===== src/rtl/cpu_exc_pkg.sv =====
// Shared exception-sequencer types and constants: FSM states, event kinds,
// MIPS ExcCodes and exception vector base/offset values.
package cpu_exc_pkg;

    typedef enum logic [1:0] {
        StIdle,
        StDrain,
        StCommit,
        StRedirect
    } exc_state_e;

    typedef enum logic [1:0] {
        KindNone,
        KindExc,
        KindInt,
        KindEret
    } exc_kind_e;

    localparam logic [4:0] ExcInt  = 5'h00;
    localparam logic [4:0] ExcMod  = 5'h01;
    localparam logic [4:0] ExcTlbl = 5'h02;
    localparam logic [4:0] ExcTlbs = 5'h03;
    localparam logic [4:0] ExcAdel = 5'h04;
    localparam logic [4:0] ExcAdes = 5'h05;

    localparam logic [31:0] VecBaseBev    = 32'hBFC0_0200;
    localparam logic [31:0] VecBaseNorm   = 32'h8000_0000;
    localparam logic [31:0] VecOffRefill  = 32'h0000_0000;
    localparam logic [31:0] VecOffGeneral = 32'h0000_0180;

    // Address-error and TLB exceptions carry a faulting address for BadVAddr.
    function automatic logic has_badvaddr(input logic [4:0] code);
        return (code == ExcMod) || (code == ExcTlbl) || (code == ExcTlbs) ||
               (code == ExcAdel) || (code == ExcAdes);
    endfunction

endpackage


===== src/rtl/exc_vector_gen.sv =====
// Combinational redirect-target computation: ERET return address or
// exception vector (BEV-selected base plus refill/general offset).
module exc_vector_gen
    import cpu_exc_pkg::*;
(
    input  logic        is_eret,
    input  logic [31:0] eret_epc,
    input  logic        tlb_refill,
    input  logic        exl_at_latch,
    input  logic        status_bev,
    output logic [31:0] target
);

    logic [31:0] base;
    logic [31:0] offset;

    always_comb begin
        base   = status_bev ? VecBaseBev : VecBaseNorm;
        // A refill taken while already at EXL goes through the general vector.
        offset = (tlb_refill && !exl_at_latch) ? VecOffRefill : VecOffGeneral;
        target = is_eret ? eret_epc : base + offset;
    end

endmodule


===== src/rtl/exception_sequencer.sv =====
// MEM-stage exception/interrupt/ERET sequencer: selects one event, drains the
// data bus, commits the CP0 update with a pipeline flush, then redirects the PC.
module exception_sequencer
    import cpu_exc_pkg::*;
(
    input  logic        clk,
    input  logic        rst_n,
    input  logic        exc_req,
    input  logic [4:0]  exc_code,
    input  logic [31:0] exc_badvaddr,
    input  logic        exc_tlb_refill,
    input  logic        int_pending,
    input  logic        eret_req,
    input  logic        status_ie,
    input  logic        status_exl,
    input  logic        status_bev,
    input  logic [31:0] cp0_epc,
    input  logic [31:0] vic_inst_addr,
    input  logic        vic_is_delayslot,
    input  logic [7:0]  exp_asid,
    input  logic        mem_busy,
    output logic        pipe_stall,
    output logic        pipe_flush,
    output logic        pc_redirect,
    output logic [31:0] pc_target,
    output logic        cp0_exc_we,
    output logic [31:0] cp0_epc_o,
    output logic        cp0_bd,
    output logic [4:0]  cp0_exccode,
    output logic [31:0] cp0_badvaddr,
    output logic        cp0_badvaddr_we,
    output logic [7:0]  cp0_asid,
    output logic        exl_set,
    output logic        exl_clr
);

    exc_state_e  state_q, state_d;
    exc_kind_e   sel_kind, kind_q;
    logic [4:0]  code_q;
    logic [31:0] badvaddr_q;
    logic        refill_q;
    logic        exl_q;
    logic [31:0] vic_q;
    logic        ds_q;
    logic [7:0]  asid_q;
    logic [31:0] epc_q;
    logic        load;
    logic [31:0] vec_target;

    always_comb begin
        sel_kind = KindNone;
        if (exc_req) begin
            sel_kind = KindExc;
        end else if (int_pending && status_ie && !status_exl) begin
            sel_kind = KindInt;
        end else if (eret_req) begin
            sel_kind = KindEret;
        end
    end

    assign load = (state_q == StIdle) && (sel_kind != KindNone);

    always_ff @(posedge clk or negedge rst_n) begin
        if (!rst_n) begin
            state_q    <= StIdle;
            kind_q     <= KindNone;
            code_q     <= '0;
            badvaddr_q <= '0;
            refill_q   <= 1'b0;
            exl_q      <= 1'b0;
            vic_q      <= '0;
            ds_q       <= 1'b0;
            asid_q     <= '0;
            epc_q      <= '0;
        end else begin
            state_q <= state_d;
            if (load) begin
                kind_q     <= sel_kind;
                code_q     <= (sel_kind == KindExc) ? exc_code : ExcInt;
                badvaddr_q <= exc_badvaddr;
                // Refill only meaningful when the event really is exc_req.
                refill_q   <= exc_req && exc_tlb_refill;
                exl_q      <= status_exl;
                vic_q      <= vic_inst_addr;
                ds_q       <= vic_is_delayslot;
                asid_q     <= exp_asid;
                epc_q      <= cp0_epc;
            end
        end
    end

    exc_vector_gen u_exc_vector_gen (
        .is_eret      (kind_q == KindEret),
        .eret_epc     (epc_q),
        .tlb_refill   (refill_q),
        .exl_at_latch (exl_q),
        .status_bev   (status_bev),
        .target       (vec_target)
    );

    always_comb begin
        state_d         = state_q;
        pipe_stall      = 1'b0;
        pipe_flush      = 1'b0;
        pc_redirect     = 1'b0;
        pc_target       = '0;
        cp0_exc_we      = 1'b0;
        cp0_epc_o       = '0;
        cp0_bd          = 1'b0;
        cp0_exccode     = '0;
        cp0_badvaddr    = '0;
        cp0_badvaddr_we = 1'b0;
        cp0_asid        = '0;
        exl_set         = 1'b0;
        exl_clr         = 1'b0;
        unique case (state_q)
            StIdle: begin
                if (sel_kind != KindNone) begin
                    pipe_stall = 1'b1;
                    state_d    = mem_busy ? StDrain : StCommit;
                end
            end
            StDrain: begin
                pipe_stall = 1'b1;
                if (!mem_busy) begin
                    state_d = StCommit;
                end
            end
            StCommit: begin
                pipe_stall = 1'b1;
                pipe_flush = 1'b1;
                if (kind_q == KindEret) begin
                    exl_clr = 1'b1;
                end else begin
                    cp0_exc_we  = 1'b1;
                    exl_set     = 1'b1;
                    cp0_epc_o   = ds_q ? vic_q - 32'd4 : vic_q;
                    cp0_bd      = ds_q;
                    cp0_exccode = code_q;
                    cp0_asid    = asid_q;
                    if (has_badvaddr(code_q)) begin
                        cp0_badvaddr_we = 1'b1;
                        cp0_badvaddr    = badvaddr_q;
                    end
                end
                state_d = StRedirect;
            end
            StRedirect: begin
                pipe_stall  = 1'b1;
                pc_redirect = 1'b1;
                pc_target   = vec_target;
                state_d     = StIdle;
            end
            default: state_d = StIdle;
        endcase
    end

endmodule


===== config.mk =====
export PLATFORM = ihp-sg13g2
export DESIGN_NAME = exception_sequencer
export DESIGN_NICKNAME = d
export VERILOG_FILES = /design/src/rtl/cpu_exc_pkg.sv /design/src/rtl/exc_vector_gen.sv /design/src/rtl/exception_sequencer.sv
export SDC_FILE = /design/constraint.sdc
export NUM_CORES = 1
export LEC_CHECK = 0
export BUFFER_PORTS_ARGS = -buffer_cell sg13g2_buf_2
export CORE_ASPECT_RATIO = 1.2
export CORE_UTILIZATION = 51
export CTS_BUF_LIST = sg13g2_buf_16
export DETAILED_ROUTE_END_ITERATION = 8
export GPL_TIMING_DRIVEN = 0
export PLACE_DENSITY_LB_ADDON = 0.05
export SETUP_SLACK_MARGIN = 0.05
export SLEW_MARGIN = 25
export SYNTH_ARGS = -nofsm -noshare
export SYNTH_HDL_FRONTEND = slang
export SYNTH_HIERARCHICAL = 1
export SYNTH_SLANG_ARGS = --single-unit

===== constraint.sdc =====
create_clock -name clk -period 1.6 [get_ports clk]
set_input_delay 0.32 -clock clk [delete_from_list [all_inputs] [get_ports clk]]
set_output_delay 0.32 -clock clk [all_outputs]
set_load 0.005 [all_outputs]

==> impl_metrics.tcl, run 1 <==
set metrics [dict create \
    outcome "finished, violations left" \
    violations "max-fanout violations, negative setup slack" \
    grt_setup_unrepaired "yes" \
    maxSlewViolCount 0 \
    areaGrowthSynthToFinish_pct 57.9 \
    cp_max_fo 5 \
    crit_arrival_ns 1.58 \
    layout_common_cells "271 x buf_2, 106 x mux2_1, 103 x dfrbpq_1" \
    fin_hold_ws_ns 0.226 \
    start_util_pct 52.3 \
    antenna_found_initial 0 \
    via_per_inst 5.61 \
    layout.cells.most_common "buf_2" \
    fmax_ghz 0.526 \
    cts.sinks 116 \
    max-vdd-ir-drop_mv 10.6 \
    maxSlewHeadroom_pct 89.1 \
    synth_cell_types 32 \
    ctsHtreeMaxLevel 5 \
    drt_iter0_markers 281 \
    gr-total-overflow 0 \
    layout_min_cycle_time_ns 1.90 \
    cts.clk_slew.worst_paths_ns 0.02 \
    cts_tree "done" \
    yosysWarnings 4 \
    drc 0 \
    netlist_instances 532 \
    rows 41 \
    clk_latency_ns 0.28 \
    track_usage_pct 11.5 \
    fin_util_pct 82.5 \
    dp_hpwl_microns 20800 \
    stdcell_area_sq_mm 0.0168 \
    totalWireLength_microns 28600 \
    io_pins 237 \
    gp_congestion 0.601 \
    setup_viol 60 \
    drt_first_pass_iters 4 \
    skew_ns 0.00635 \
    first_global_vias 5561 \
    drive_gt1_share_pct 43.0 \
    place_area_sq_mm 0.0131 \
    dp_cells 817 \
    critPathRequiredTime_ns 1.28 \
    grt_max_degree 17 \
    wl_per_cell_microns 30.4 \
    port_buffers 236 \
    synthesis.nets 652 \
    hold_viol_final 0 \
    ctsHoldBuffers 0 \
    preCtsSetupSlack_ns -0.367 \
    yosys_most_used_dff "dfrbpq_1" \
    p_leak_nw 420 \
    end_kind "output pin" \
    min_path_type "in2reg" \
    cts_inserted_buffers 49 \
    vias 5276 \
    synth_seq_cells 116 \
    max_cap_violations 0 \
    grt_pass1_wl_microns 40900 \
    syn_area_sq_mm 0.0106 \
    finalNonFillerCells 940 \
    fp.dieW_microns 167 \
    cellPowerDensity_mw_per_mm2 1030 \
    path_class "reg2out" \
    root_buffer "buf_16" \
    drv_fanout 1 \
    setup_ws_ns -0.301 \
    finalSetupTns_ns -8.24 \
    worstMarginPinSlew_ns 0.272 \
    syn_area_per_cell_sq_um 20.0 \
    drtAntennaViolNets 0 \
    die_area_sq_mm 0.0322 \
    period_share_pct 119 \
    nNetsFinal 1050 \
    core_area_sq_mm 0.0203 \
    ctsLongestPathBuffers 3 \
    ys_seq_area_share_pct 53.5 \
    start_kind "flip-flop" \
    die_y_microns 193 \
    insertedDiodeCount 0 \
    p_total_mw 17.3 \
    tap_cells 0 \
]
## synthesized netlist by cell type (2+ instances only)
library cell | instances | area [sq um]
nand4_1 | 3 | 32.7
a21o_1 | 10 | 127
o21ai_1 | 8 | 72.6
dfrbpq_1 | 116 | 5680
xor2_1 | 5 | 72.6
buf_1 | 18 | 131
buf_8 | 4 | 94.3
or2_1 | 9 | 81.6
inv_1 | 16 | 87.1
nor2b_1 | 2 | 18.1
nor2_1 | 31 | 225
mux2_1 | 106 | 1920
nor4_1 | 7 | 76.2
a21oi_1 | 11 | 99.8
nand3b_1 | 2 | 25.4
buf_4 | 3 | 43.5
nand3_1 | 2 | 18.1
buf_2 | 13 | 118
nor2b_2 | 2 | 25.4
and2_1 | 103 | 934
xnor2_1 | 14 | 203
nor3_1 | 10 | 90.7
nand2b_1 | 5 | 45.4
a22oi_1 | 9 | 97.6
nand2_1 | 7 | 50.8
or4_1 | 3 | 43.5
or3_1 | 5 | 63.5
nor4_2 | 4 | 87.1
## path summary, 6_finish.rpt
| path | from | endpoint | slack [ns] | depth (start not counted) |
|---|---|---|---|---|
| worst min-delay path | exc_code[2] | code_q[2] | 0.23 | 3 |
| worst min register to register | kind_q[0] | kind_q[0] | 0.29 | 2 |
| worst max register to register | state_q[0] | vic_q[9] | 0.19 | 9 |
| min in group asynchronous | rst_n | epc_q[27] | 0.41 | 2 |
| max in group asynchronous | rst_n | badvaddr_q[6] | 0.39 | 5 |
| worst max-delay path | vic_q[15] | cp0_epc_o[30] | -0.30 | 9 |
## flip-flops by register name, indices dropped and copies added, names as in the netlist
register    count
vic_q          32
state_q         2
kind_q          2
exl_q           1
epc_q          32
ds_q            1
code_q          5
refill_q        1
asid_q          8
badvaddr_q     32
## cells by family after synthesis
logic type,count (synthesis),share of synthesized area [%]
buffers and inverters,55,4.53
muxes,106,18.1
and+or+nand+nor,197,17.3
xor gates and xnor gates,19,2.60
AOI/OAI and AO/OA,39,3.88
DFF,116,53.5
## critical path: stages, from the launching register on
cell and delay, ns:
dfrbpq_2 0.19, nor4_2 0.17, buf_1 0.13, and3_2 0.18, nand4_1 0.13, buf_2 0.13
buf_1 0.08, o21ai_1 0.11, a21oi_2 0.09, buf_2 0.09
## power by group
group | switching, mW | total (mW) | internal (mW)
combinational | 1.92 | 4.83 | 2.92
sequential | 0.666 | 6.64 | 5.97
clock | 1.41 | 5.86 | 4.45
## timing repair
| action | 4_1_cts | 5_1_grt |
|---|---|---|
| setup endpoints to repair | 123 | 142 |
| cloned | 0 | 0 |
| gates resized for setup | 87 | 59 |
| setup buffers | 48 | 24 |
| pin swaps | 21 | 17 |
## layer usage
metal	vias to the layer above	GRT usage (%)	routed length, microns
Metal1	2700	-	-
Metal2	2441	30.6	16200
Metal3	133	17.1	11600
Metal4	2	0.116	721
Metal5	-	0	4
## area by class of cell
| class | count | area [sq um] |
|---|---|---|
| Sequential cell | 116 | 5710 |
| Multi-Input combinational cell | 361 | 4640 |
| Timing Repair Buffer | 352 | 3630 |
| Fill cell | 697 | 3550 |
| Clock buffer | 49 | 2220 |
| Buffer | 33 | 408 |
| Inverter | 17 | 96.2 |
| Clock inverter | 12 | 65.3 |
Power figures use the tool's default switching activity.
==> run 2, diff against run 1 <==
Settings changed: CORE_UTILIZATION 51 to 55.
Clock period 1.6 ns to 2.2 ns, I/O delays scaled along.
==> impl_metrics.tcl, run 2 (same netlist as run 1, synthesis figures left out) <==
set metrics [dict create \
    violations "max-fanout violations" \
    rows 39 \
    dp_hpwl_microns 21100 \
    multi_input_area_sq_mm 0.00448 \
    layout.cells.most_common "buf_2" \
    ctsHtreeMaxLevel 5 \
    fin_util_pct 83.1 \
    port_buffers 236 \
    place_area_sq_mm 0.0131 \
    start_kind "flip-flop" \
    path_cells "nor2b_2, nand3b_1, buf_1, buf_2, buf_2, nor4_1, xnor2_1, nor2_1, buf_2" \
    cp_max_fo 8 \
    cts_tree "done" \
    die_area_sq_mm 0.0303 \
    drt_first_pass_iters 4 \
    seqPwrFrac_pct 40.2 \
    grt_pass1_wl_microns 39800 \
    maxSlewViolCount 0 \
    finalSetupTns_ns 0 \
    critPathMaxStageDelay_ns 0.22 \
    totalWireLength_microns 27300 \
    wl_metal4_microns 820 \
    cpLargestDelayFamily "simple AND/OR/NAND/NOR gates" \
    fill_cells 670 \
    ctsLongestPathBuffers 3 \
    max_cap_violations 0 \
    root_buffer "buf_16" \
    io_pins 237 \
    skew_ns 0.00306 \
    grt_setup_unrepaired "yes" \
    antenna_found_initial 0 \
    cellPowerDensity_mw_per_mm2 775 \
    period_share_pct 93.3 \
    core_area_sq_mm 0.0186 \
    drc 0 \
    max-vdd-ir-drop_mv 10.4 \
    path_depth 9 \
    swShare_pct 22.9 \
    path_buf_inv 4 \
    layout_min_cycle_time_ns 2.05 \
    outcome "finished, violations left" \
    die_y_microns 187 \
    fp.dieW_microns 162 \
    cp_common_cell "buf_2" \
    grt_max_degree 17 \
    drtAntennaViolNets 0 \
    layout_common_cells "252 x buf_2, 116 x dfrbpq_1, 106 x mux2_1" \
    gp_congestion 0.603 \
    maxSlewHeadroom_pct 88.3 \
    insertedDiodeCount 0 \
    stdcell_area_sq_mm 0.0155 \
    p_comb_share_pct 24.1 \
    areaGrowthSynthToFinish_pct 45.7 \
    track_usage_pct 12.1 \
    crit_arrival_ns 1.61 \
    intPower_mw 9.24 \
    worstMarginPinSlew_ns 0.294 \
    metal2Wirelength_microns 15400 \
    p_leak_nw 360 \
    metal3_length_microns 11000 \
    start_util_pct 57.0 \
    drt_iter0_markers 308 \
    nNetsFinal 991 \
    regArea_sq_mm 0.00568 \
    min_path_type "reg2reg" \
    hold_viol_final 0 \
    first_global_vias 5275 \
    clkPwrFrac_pct 35.7 \
    whs_path_depth 2 \
    cts.sinks 116 \
    via_per_inst 5.70 \
    tap_cells 0 \
    end_kind "output pin" \
    cts.clk_slew.worst_paths_ns 0.02 \
    path_class "reg2out" \
    reg2regPathDepth 8 \
    reg_top3 "badvaddr_q x32, epc_q x32, vic_q x32" \
    wl_per_cell_microns 31.0 \
    drv_fanout 1 \
    gr-total-overflow 0 \
    cpMaxStageDelayCell "dfrbpq_1" \
    vias 5026 \
    power_switching_mw 2.75 \
    critPathRequiredTime_ns 1.76 \
    drive_gt1_share_pct 36.4 \
    clk_latency_ns 0.28 \
    setup_viol 0 \
    fmax_ghz 0.487 \
    cts_inserted_buffers 49 \
]
==> run 2: what timing repair did <==
action                                  4_1_cts  5_1_grt
gates resized for setup                       0        6
pin swaps                                     1        2
hold buffers                                  0        0
setup buffers                                 2        1
endpoints found under the setup margin       24        9
cloned                                        0        0
==> run 2: stage by stage <==
stage / power [mW] / setup WS [ns] / hold slack (ns) / cells
3_3_place_gp: 7.42 / 0.128 / 0.275 / 768
2_1_floorplan: 6.55 / 0.749 / 0.263 / 532
6_report: 12.0 / 0.148 / 0.289 / 881
4_1_cts: 12.0 / 0.0649 / 0.296 / 880
3_5_place_dp: 7.66 / 0.235 / 0.290 / 817
5_1_grt: 12.5 / 0.00419 / 0.307 / 881
==> run 2: area by class of cell <==
class / instances / share of cell area (%)
Sequential cell: 116 / 36.7
Inverter: 17 / 0.610
Clock inverter: 12 / 0.422
Clock buffer: 49 / 14.4
Multi-Input combinational cell: 361 / 28.9
Timing Repair Buffer: 288 / 16.4
Buffer: 38 / 2.50
==> run 2: per-layer routing <==
metal / share of wire, % / global-route usage [%]
Metal5: 0 / 0
Metal4: 3.0 / 0.0153
Metal3: 40 / 17.2
Metal2: 57 / 33.0
==> run 2: final timing paths <==
kind / start / endpoint / slack [ns]
max: ds_q / cp0_epc_o[28] / 0.15
min: kind_q[0] / kind_q[0] / 0.29
max reg2reg: state_q[1] / badvaddr_q[21] / 0.59
min reg2reg: kind_q[0] / kind_q[0] / 0.29
max in group asynchronous: rst_n / epc_q[22] / 0.83
min in group asynchronous: rst_n / vic_q[23] / 0.70
==> run 2: worst min-delay path: cells and delay by family (launching register included) <==
| family | cells | cell delay, ns |
|---|---|---|
| buf+inv | 1 | 0.04 |
| compound gates | 1 | 0.04 |
| flops | 1 | 0.17 |
==> run 2: power by group through the flow <==
| stage | Combinational (mW) | Sequential, mW | Clock, mW |
|---|---|---|---|
| 4_1_cts | 2.89 | 4.82 | 4.29 |
| 5_1_grt | 3.15 | 4.90 | 4.41 |
| 6_report | 2.89 | 4.82 | 4.28 |
| 3_3_place_gp | 2.65 | 4.77 | 0 |
| 2_1_floorplan | 1.91 | 4.65 | 0 |
| 3_5_place_dp | 2.85 | 4.81 | 0 |
==> run 3, diff against run 2 <==
Settings changed: SLEW_MARGIN 25 to unset, SYNTH_HIERARCHICAL 1 to unset.
==> impl_metrics.tcl, run 3 <==
set metrics [dict create \
    outcome "finished, violations left" \
    violations "max-fanout violations" \
    crit_arrival_ns 1.64 \
    antenna_found_initial 0 \
    cts.sinks 116 \
    layout_common_cells "249 x buf_2, 113 x dfrbpq_1, 105 x mux2_1" \
    vias 5031 \
    dp_hpwl_microns 21000 \
    cellPowerDensity_mw_per_mm2 791 \
    cts_tree "done" \
    drv_fanout 1 \
    die_area_sq_mm 0.0301 \
    netlist_instances 522 \
    whs_path_depth 2 \
    track_usage_pct 12.1 \
    rows 39 \
    yosysTopAreaCell "dfrbpq_1" \
    drtAntennaViolNets 0 \
    fin_hold_ws_ns 0.301 \
    path_depth 9 \
    reg2regPathDepth 10 \
    fp.dieW_microns 161 \
    port_buffers 236 \
    setup_ws_ns 0.123 \
    maxSlewViolCount 0 \
    fmax_ghz 0.482 \
    worstMarginPinSlew_ns 0.276 \
    gp_congestion 0.617 \
    skew_ns 0.0158 \
    preCtsSetupSlack_ns 0.0791 \
    path_class "reg2out" \
    grt_pass1_wl_microns 40200 \
    hold_viol_final 0 \
    core_area_sq_mm 0.0185 \
    gr-total-overflow 0 \
    synth_seq_cells 116 \
    metal3_length_microns 11200 \
    metal2Wirelength_microns 15300 \
    max-vdd-ir-drop_mv 13.1 \
    drive_gt1_share_pct 38.2 \
    drt_iter0_markers 269 \
    synthesis.nets 642 \
    min_path_type "reg2reg" \
    start_util_pct 56.7 \
    ys_seq_area_share_pct 54.0 \
    grt_setup_unrepaired "no" \
    die_y_microns 187 \
    drt_first_pass_iters 4 \
    start_kind "flip-flop" \
    layout_min_cycle_time_ns 2.08 \
    fill_cells 631 \
    p_leak_nw 356 \
    cpMaxStageDelayCell "or4_1" \
    tap_cells 0 \
    root_buffer "buf_16" \
    via_per_inst 5.70 \
    finalSetupTns_ns 0 \
    clk_latency_ns 0.29 \
    reg_top3 "badvaddr_q x32, epc_q x32, vic_q x32" \
    wl_per_cell_microns 31.1 \
    setup_viol 0 \
    drc 0 \
    nNetsFinal 992 \
    max_cap_violations 0 \
    grt_max_degree 17 \
    period_share_pct 94.4 \
    path_buf_inv 4 \
    yosysWarnings 1 \
    cpLargestDelayFamily "simple AND/OR/NAND/NOR gates" \
    first_global_vias 5352 \
    syn_area_per_cell_sq_um 20.2 \
    layout.cells.most_common "buf_2" \
    r2r_slack_ns 0.31 \
    synth_most_common_cell "dfrbpq_1" \
    ys_top_cells_by_area "dfrbpq_1 54%, mux2_1 18%, and2_1 5.6%, xnor2_1 3.0%, nor2_1 2.8%" \
    ctsHoldBuffers 0 \
    ctsLongestPathBuffers 3 \
    io_pins 237 \
    cts_inserted_buffers 49 \
    yosysTopAreaCellShare_pct 54.0 \
    cts.clk_slew.worst_paths_ns 0.02 \
    insertedDiodeCount 0 \
    syn_area_sq_mm 0.0105 \
    path_cells "or4_1, buf_2, or2_1, buf_4, buf_4, nor4_2, xnor2_1, nor2_1, buf_2" \
    end_kind "output pin" \
    wl_metal4_microns 916 \
    areaGrowthSynthToFinish_pct 47.9 \
    ctsHtreeMaxLevel 5 \
    maxSlewHeadroom_pct 89.0 \
    synth_common_cells "116 x dfrbpq_1, 105 x mux2_1, 65 x and2_1" \
    totalWireLength_microns 27500 \
    critPathRequiredTime_ns 1.76 \
    synth_cell_types 29 \
    cp_max_fo 8 \
    yosys_most_used_dff "dfrbpq_1" \
    critPathMaxStageDelay_ns 0.21 \
]
-- run 3: worst paths after layout --
check / startpoint / endpoint
max: vic_q[9] / cp0_epc_o[27]
min: kind_q[1] / kind_q[1]
max reg2reg: state_q[1] / vic_q[3]
min reg2reg: kind_q[1] / kind_q[1]
max in group asynchronous: rst_n / badvaddr_q[17]
min in group asynchronous: rst_n / code_q[4]
-- run 3: area by class of cell --
cell class / instances / area [sq um] / area share (%)
Buffer: 34 / 468 / 3.01
Multi-Input combinational cell: 352 / 4350 / 27.9
Clock inverter: 12 / 65.3 / 0.420
Inverter: 19 / 105 / 0.676
Clock buffer: 49 / 2220 / 14.3
Sequential cell: 116 / 5690 / 36.6
Timing Repair Buffer: 300 / 2660 / 17.1
-- run 3: logic make-up (layout without fill, tap and decap cells) --
family / count (synthesis) / after routing / share of synthesized area, %
buffers and inverters: 54 / 414 / 5.47
AOI/OAI and AO/OA: 31 / 31 / 2.67
xor gates and xnor gates: 24 / 24 / 3.31
muxes: 106 / 106 / 18.3
and+or+nand+nor: 191 / 191 / 16.2
DFF: 116 / 116 / 54.0
-- run 3: layer usage --
metal   vias to the layer above  GRT usage (%)  part of all wire (%)
Metal1                     2559              -                     -
Metal2                     2342           32.1                    56
Metal3                      128           17.5                    41
Metal4                        2          0.753                   3.3
Metal5                        -              0                 0.069
-- run 3: power breakdown --
| part | switching, mW | internal [mW] |
|---|---|---|
| sequential | 0.494 | 4.35 |
| clock | 1.03 | 3.23 |
| combinational | 1.36 | 1.85 |
| total | 2.88 | 9.43 |
-- run 3: what timing repair did --
| action | in CTS | in global routing |
|---|---|---|
| setup endpoints to repair | 43 | 39 |
| resized for setup | 8 | 15 |
| pin swaps | 5 | 3 |
| setup buffers | 7 | 9 |
| gates cloned | 0 | 0 |
-- run 3: worst register-to-register path, stage delays in order, from the launching register on --
cell and delay, ns:
dfrbpq_1 0.20, nor2_1 0.15, and2_1 0.13, buf_2 0.12, nand2b_1 0.09, buf_2 0.11
buf_8 0.09, buf_1 0.24, buf_4 0.19, buf_1 0.23, mux2_1 0.21
-- run 3: stage by stage --
step	std cells	util [%]	power [mW]	cell area [sq um]
after global placement	758	68.3	7.68	12700
after detailed placement	805	70.1	7.93	13000
final	882	83.9	12.3	15600
after CTS	873	83.2	12.3	15400
after floorplan	522	-	6.72	10500
after global routing	882	83.9	12.8	15600
